==> src/rtl/l1i_cache.sv <==
`default_nettype none
// ============================================================================
//  l1i_cache : direct-mapped L1 instruction cache (16 lines x 4 words) with a
//              zero-latency hit path and a word-serial MMU refill engine.
//  Revision  : 1.0
// ============================================================================
module l1i_cache (
   input  logic        clk,
   input  logic        reset,
   input  logic        cpu_req,
   input  logic [31:0] cpu_addr,
   input  logic        invalidate,
   output logic        cpu_ready,
   output logic [31:0] cpu_data,
   output logic        mem_read_enable,
   output logic [31:0] mem_address,
   output logic [1:0]  mem_data_width,
   input  logic        mem_ready,
   input  logic [31:0] mem_data_out,
   output logic [15:0] hit_count,
   output logic [15:0] miss_count
);

   localparam logic [1:0]  MMU_WIDTH_WORD = 2'd2;
   localparam logic [15:0] CNT_MAX        = 16'hFFFF;

   typedef enum logic [1:0] {
      S_IDLE   = 2'b00,
      S_REFILL = 2'b01
   } state_t;

   state_t      state_q, state_d;
   logic [15:0] valid_q, valid_d;
   logic [23:0] tag_q, tag_d;
   logic [3:0]  index_q, index_d;
   logic [1:0]  cnt_q, cnt_d;
   logic        pend_q, pend_d;
   logic [15:0] hit_cnt_q, hit_cnt_d;
   logic [15:0] miss_cnt_q, miss_cnt_d;

   logic [31:0] data_ram [0:63];
   logic [23:0] tag_ram  [0:15];
   logic        data_we;
   logic        tag_we;

   logic [3:0]  lk_index;
   logic [23:0] lk_tag;
   logic [1:0]  lk_offset;
   logic        lookup_hit;
   logic        unused_addr_bits;

   assign lk_index         = cpu_addr[7:4];
   assign lk_tag           = cpu_addr[31:8];
   assign lk_offset        = cpu_addr[3:2];
   assign unused_addr_bits = &{1'b0, cpu_addr[1:0]};

   assign lookup_hit = (state_q == S_IDLE) && cpu_req && !invalidate &&
                       valid_q[lk_index] && (tag_ram[lk_index] == lk_tag);

   assign mem_data_width = MMU_WIDTH_WORD;
   assign hit_count      = hit_cnt_q;
   assign miss_count     = miss_cnt_q;

   always_comb begin
      state_d         = state_q;
      valid_d         = valid_q;
      tag_d           = tag_q;
      index_d         = index_q;
      cnt_d           = cnt_q;
      pend_d          = pend_q;
      hit_cnt_d       = hit_cnt_q;
      miss_cnt_d      = miss_cnt_q;
      data_we         = 1'b0;
      tag_we          = 1'b0;
      cpu_ready       = 1'b0;
      cpu_data        = 32'd0;
      mem_read_enable = 1'b0;
      mem_address     = 32'd0;

      case (state_q)
         S_IDLE: begin
            // invalidate outranks a simultaneous fetch: no lookup, no refill
            if (invalidate) begin
               valid_d = 16'd0;
            end else if (cpu_req) begin
               if (lookup_hit) begin
                  cpu_ready = 1'b1;
                  cpu_data  = data_ram[{lk_index, lk_offset}];
                  if (hit_cnt_q != CNT_MAX) hit_cnt_d = hit_cnt_q + 16'd1;
               end else begin
                  tag_d   = lk_tag;
                  index_d = lk_index;
                  cnt_d   = 2'd0;
                  pend_d  = 1'b0;
                  state_d = S_REFILL;
                  if (miss_cnt_q != CNT_MAX) miss_cnt_d = miss_cnt_q + 16'd1;
               end
            end
         end

         S_REFILL: begin
            mem_read_enable = 1'b1;
            mem_address     = {tag_q, index_q, cnt_q, 2'b00};
            if (invalidate) begin
               valid_d = 16'd0;
               pend_d  = 1'b1;
            end
            if (mem_ready) begin
               data_we = 1'b1;
               cnt_d   = cnt_q + 2'd1;
               if (cnt_q == 2'd3) begin
                  tag_we = 1'b1;
                  // a fence.i seen at any point of the refill leaves the line invalid
                  if (!pend_q && !invalidate) valid_d[index_q] = 1'b1;
                  pend_d  = 1'b0;
                  state_d = S_IDLE;
               end
            end
         end

         default: begin
            state_d = S_IDLE;
            cnt_d   = 2'd0;
            pend_d  = 1'b0;
         end
      endcase
   end

   always_ff @(posedge clk or posedge reset) begin
      if (reset) begin
         state_q    <= S_IDLE;
         valid_q    <= 16'd0;
         tag_q      <= 24'd0;
         index_q    <= 4'd0;
         cnt_q      <= 2'd0;
         pend_q     <= 1'b0;
         hit_cnt_q  <= 16'd0;
         miss_cnt_q <= 16'd0;
      end else begin
         state_q    <= state_d;
         valid_q    <= valid_d;
         tag_q      <= tag_d;
         index_q    <= index_d;
         cnt_q      <= cnt_d;
         pend_q     <= pend_d;
         hit_cnt_q  <= hit_cnt_d;
         miss_cnt_q <= miss_cnt_d;
      end
   end

   always_ff @(posedge clk) begin
      if (data_we) data_ram[{index_q, cnt_q}] <= mem_data_out;
      if (tag_we)  tag_ram[index_q]           <= tag_q;
   end

endmodule
`default_nettype wire

==> config.mk <==
export PLATFORM = asap7
export DESIGN_NAME = l1i_cache
export DESIGN_NICKNAME = d
export VERILOG_FILES = /design/src/rtl/l1i_cache.sv
export SDC_FILE = /design/constraint.sdc
export NUM_CORES = 2
export LEC_CHECK = 0
export BUFFER_PORTS_ARGS = -buffer_cell BUFx2_ASAP7_75t_R
export CELL_PAD_IN_SITES_DETAIL_PLACEMENT = 1
export CELL_PAD_IN_SITES_GLOBAL_PLACEMENT = 2
export CORE_ASPECT_RATIO = 1.25
export CORE_UTILIZATION = 46
export CORNER = TC
export CTS_CLUSTER_DIAMETER = 40
export DETAILED_ROUTE_END_ITERATION = 12
export PLACE_DENSITY = 0.95
export SYNTH_ARGS = -nofsm -noshare
export SYNTH_HDL_FRONTEND = slang
export SYNTH_SLANG_ARGS = --single-unit
==> constraint.sdc <==
# times in ps, capacitances in fF
create_clock -name clk -period 2280 [get_ports clk]
set_input_delay 684 -clock clk [delete_from_list [all_inputs] [get_ports clk]]
set_output_delay 684 -clock clk [all_outputs]
set_load 2 [all_outputs]
==> metrics.cfg <==
[outcome]
status=complete, but fails checks
violations=max-slew violations

[floorplan]
core-area_sq_mm=0.00371
dieHeight_microns=70.2
dieArea_sq_mm=0.00397
initial_core_util=0.461
die_width_microns=56.6
fp-row-count=252
io-pin-count=169

[cts]
postCtsHoldBufs=0
cts_setup_buffers=0
clock-root-buffer=BUFx16f
post_cts_resized=0
numCtsBuffers=140
htreeDepth=4
cts_max_path_buffers=4
cts.clk_slew.worst_paths_ps=17
clk_latency_ps=128
cts_sinks=2512
cts_tree=done

[global_routing]
first_global_vias=107000
grt_remaining_overflow=0
grt_max_degree=158
grt_pass1_wl_microns=63100
grt_usage=0.127

[logic_synthesis]
yosys-top-cells-area=DFFHQNx1 (41%), AO21x1 (19%), NOR2x1 (11%), BUFx2 (5.6%), AND2x2 (5.2%)
synthFlopType=DFFHQNx1
synth_seq_cells=2512
synth.distinct_cells=44
synth_commonest_cells=AO21x1 (3671), DFFHQNx1 (2432), NOR2x1 (2107)
synthCells=13700
synth_top_area_frac=0.414
synth_compound_gate_area_share=0.266
synth_area_sq_mm=0.00171
syn_area_per_cell_sq_um=0.125
synth_top_area_cell=DFFHQNx1
synth_warnings=1
synthXorXnorAreaFrac=0.00391
synth-simple-area-share=0.228
synthAdderAreaFrac=0
synth_comb_area_leader=compound AO/OA/AOI/OAI gates
post-synth-top-count-cell=AO21x1
async_reset_ff_frac=0.0318
ys_seq_area_frac=0.432

[timing]
finalHoldViolations=0
holdWs_ps=58.7
period_needed_ps=2065
rsz0062_at_grt=no
worstMarginPinSlew_ps=363
relSlewSlack=-0.136
final_max_slew_viol_count=65
fmax_mhz=484
setup_tns_ps=0
finClkSkew_ps=13.7
setup_viol=0
fin_crit_sh=0.906

[worst_setup_path]
crit_path_cell_trace=BUFx8 -> BUFx6f -> AND2x2 -> AO21x1 -> AO22x1 -> OR4x1 -> OA31x2 -> XOR2x2 -> AND4x1 -> AND4x1 -> AND2x2 -> BUFx3 -> OA211x2 -> BUFx2
regToRegSetupSlack_ps=1551
slowest_stage=BUFx6f
cp_slowest_stage_delay_ps=77
arrival_ps=1381
reg2reg_depth=10
critPathKind=input port to output pin
cp.required_ps=1596
r2r-start=state_q[0]
worstSetupStartpoint=cpu_addr[4]
setup.worst_path.start_class=input port
cp_max_fo=87
critPathCaptureType=output pin
reg2reg_to=data_ram[3][11]
crit_path_end=cpu_data[17]

[routing]
drc=0
vias_per_cell=8.49
firstDrtPassIters=4
ant_nets=0
via_count=117000
wl_per_cell_microns=3.16
drt_iter0_drc=2515
routed_wl_microns=43500

[placed_design]
port_buffers=162
place.detailed.hpwl_microns=24900
dpl_cell_area_sq_mm=0.00167
gp_congestion=0.562

[min_path]
hp-start=valid_q[15]
hp-class=flip-flop to flip-flop

[final_layout]
nFillCells=23400
syn_to_final_growth_pct=2.27
design_area_sq_mm=0.00175
layout-drive-gt1-share=0.207
ff_latch_area_sq_um=739
nets=13000
diodes=0
multi_input_area_sq_um=853

[job]
maxCapViolations=0

[power]
power_density_mw_per_mm2=3140
power_leakage_nw=1560
vdd_ir_drop_max_uv=1040
power_mw=5.49

[flip-flops by register name, indices dropped and copies added (netlist names)]
name,cells
data_ram,2048
valid_q,16
cnt_q,2
state_q,1
miss_count,16
hit_count,16
pend_q,1
tag_q,24
tag_ram,384
index_q,4
[kinds of logic (layout without fill, tap and decap cells)]
group | after synthesis | in the layout
and+or+nand+nor | 4434 | 4434
xor gates and xnor gates | 41 | 41
DFF | 2512 | 2512
buffers and inverters | 1839 | 1103
other | 2 | 84
AOI/OAI and AO/OA | 4857 | 4857
[through the flow]
stage                     instances  utilization  worst slack, ps
final                         13800        0.472              215
after detailed placement      13500        0.451              232
after global routing          13800        0.472              205
after CTS                     13800        0.472              235
after floorplan               13800            -              515
after global placement        13500        0.451              232
[worst max-delay path: cells and delay by family]
family | cells | cell delay (ps)
simple gates | 5 | 213
buf+inv | 4 | 195
xor+xnor | 1 | 36
compound gates | 4 | 127
[routing by layer]
layer | global-route usage | wire length (microns)
M5 | 0.0166 | 823
M6 | 0 | 7
M4 | 0.0187 | 4030
M2 | 0.287 | 15900
M3 | 0.286 | 22800
M7 | 0 | 0
[report_power, final]
part           switching (mW)  internal, mW
registers               0.373          2.30
clock network           0.479         0.732
logic                   0.642         0.969
total                    1.49          4.00
[cell usage in the layout (no fill, tap or decap), drive strengths merged]
cell | Yosys | final
AND4 | 34 | 34
OA21 | 479 | 479
OR5 | 8 | 8
OR2 | 28 | 28
INV | 495 | 511
XNOR2 | 38 | 38
OA22 | 1 | 1
AO221 | 12 | 12
AO33 | 4 | 4
OA211 | 494 | 494
AO31 | 1 | 1
AO32 | 4 | 4
AO211 | 5 | 5
OA31 | 1 | 1
TIEHI | 1 | 81
OR3 | 203 | 203
XOR2 | 3 | 3
AO21 | 3671 | 3671
DFFASRHQN | 80 | 80
TIELO | 1 | 3
NOR2 | 2107 | 2107
CKINVDC | 0 | 3
OAI21 | 74 | 74
OAI22 | 6 | 6
OA33 | 6 | 6
NOR3 | 8 | 8
BUF | 1344 | 589
AO22 | 36 | 36
OR4 | 23 | 23
AOI211 | 5 | 5
NAND2 | 839 | 839
AOI22 | 12 | 12
AND2 | 1027 | 1027
AND5 | 4 | 4
NAND3 | 11 | 11
DFFHQN | 2432 | 2432
AND3 | 142 | 142
AOI21 | 46 | 46
[final cells by class]
type,instances,area share
tie cells,84,0.00210
well taps,758,0.0126
inverters,495,0.0125
flip-flops and latches,2512,0.422
clock inverters,19,0.00169
repair buffers,359,0.0192
multi-input cells,9332,0.487
clock buffers,230,0.0428
[worst min-delay path by stage]
stage,to,slack [ps],cells past startpoint
after floorplan,valid_q[15],55,1
after CTS,valid_q[15],59,1
after global placement,valid_q[15],58,1
final,valid_q[15],59,1
after detailed placement,valid_q[15],58,1
after global routing,valid_q[13],62,1
Power figures use the tool's default switching activity.
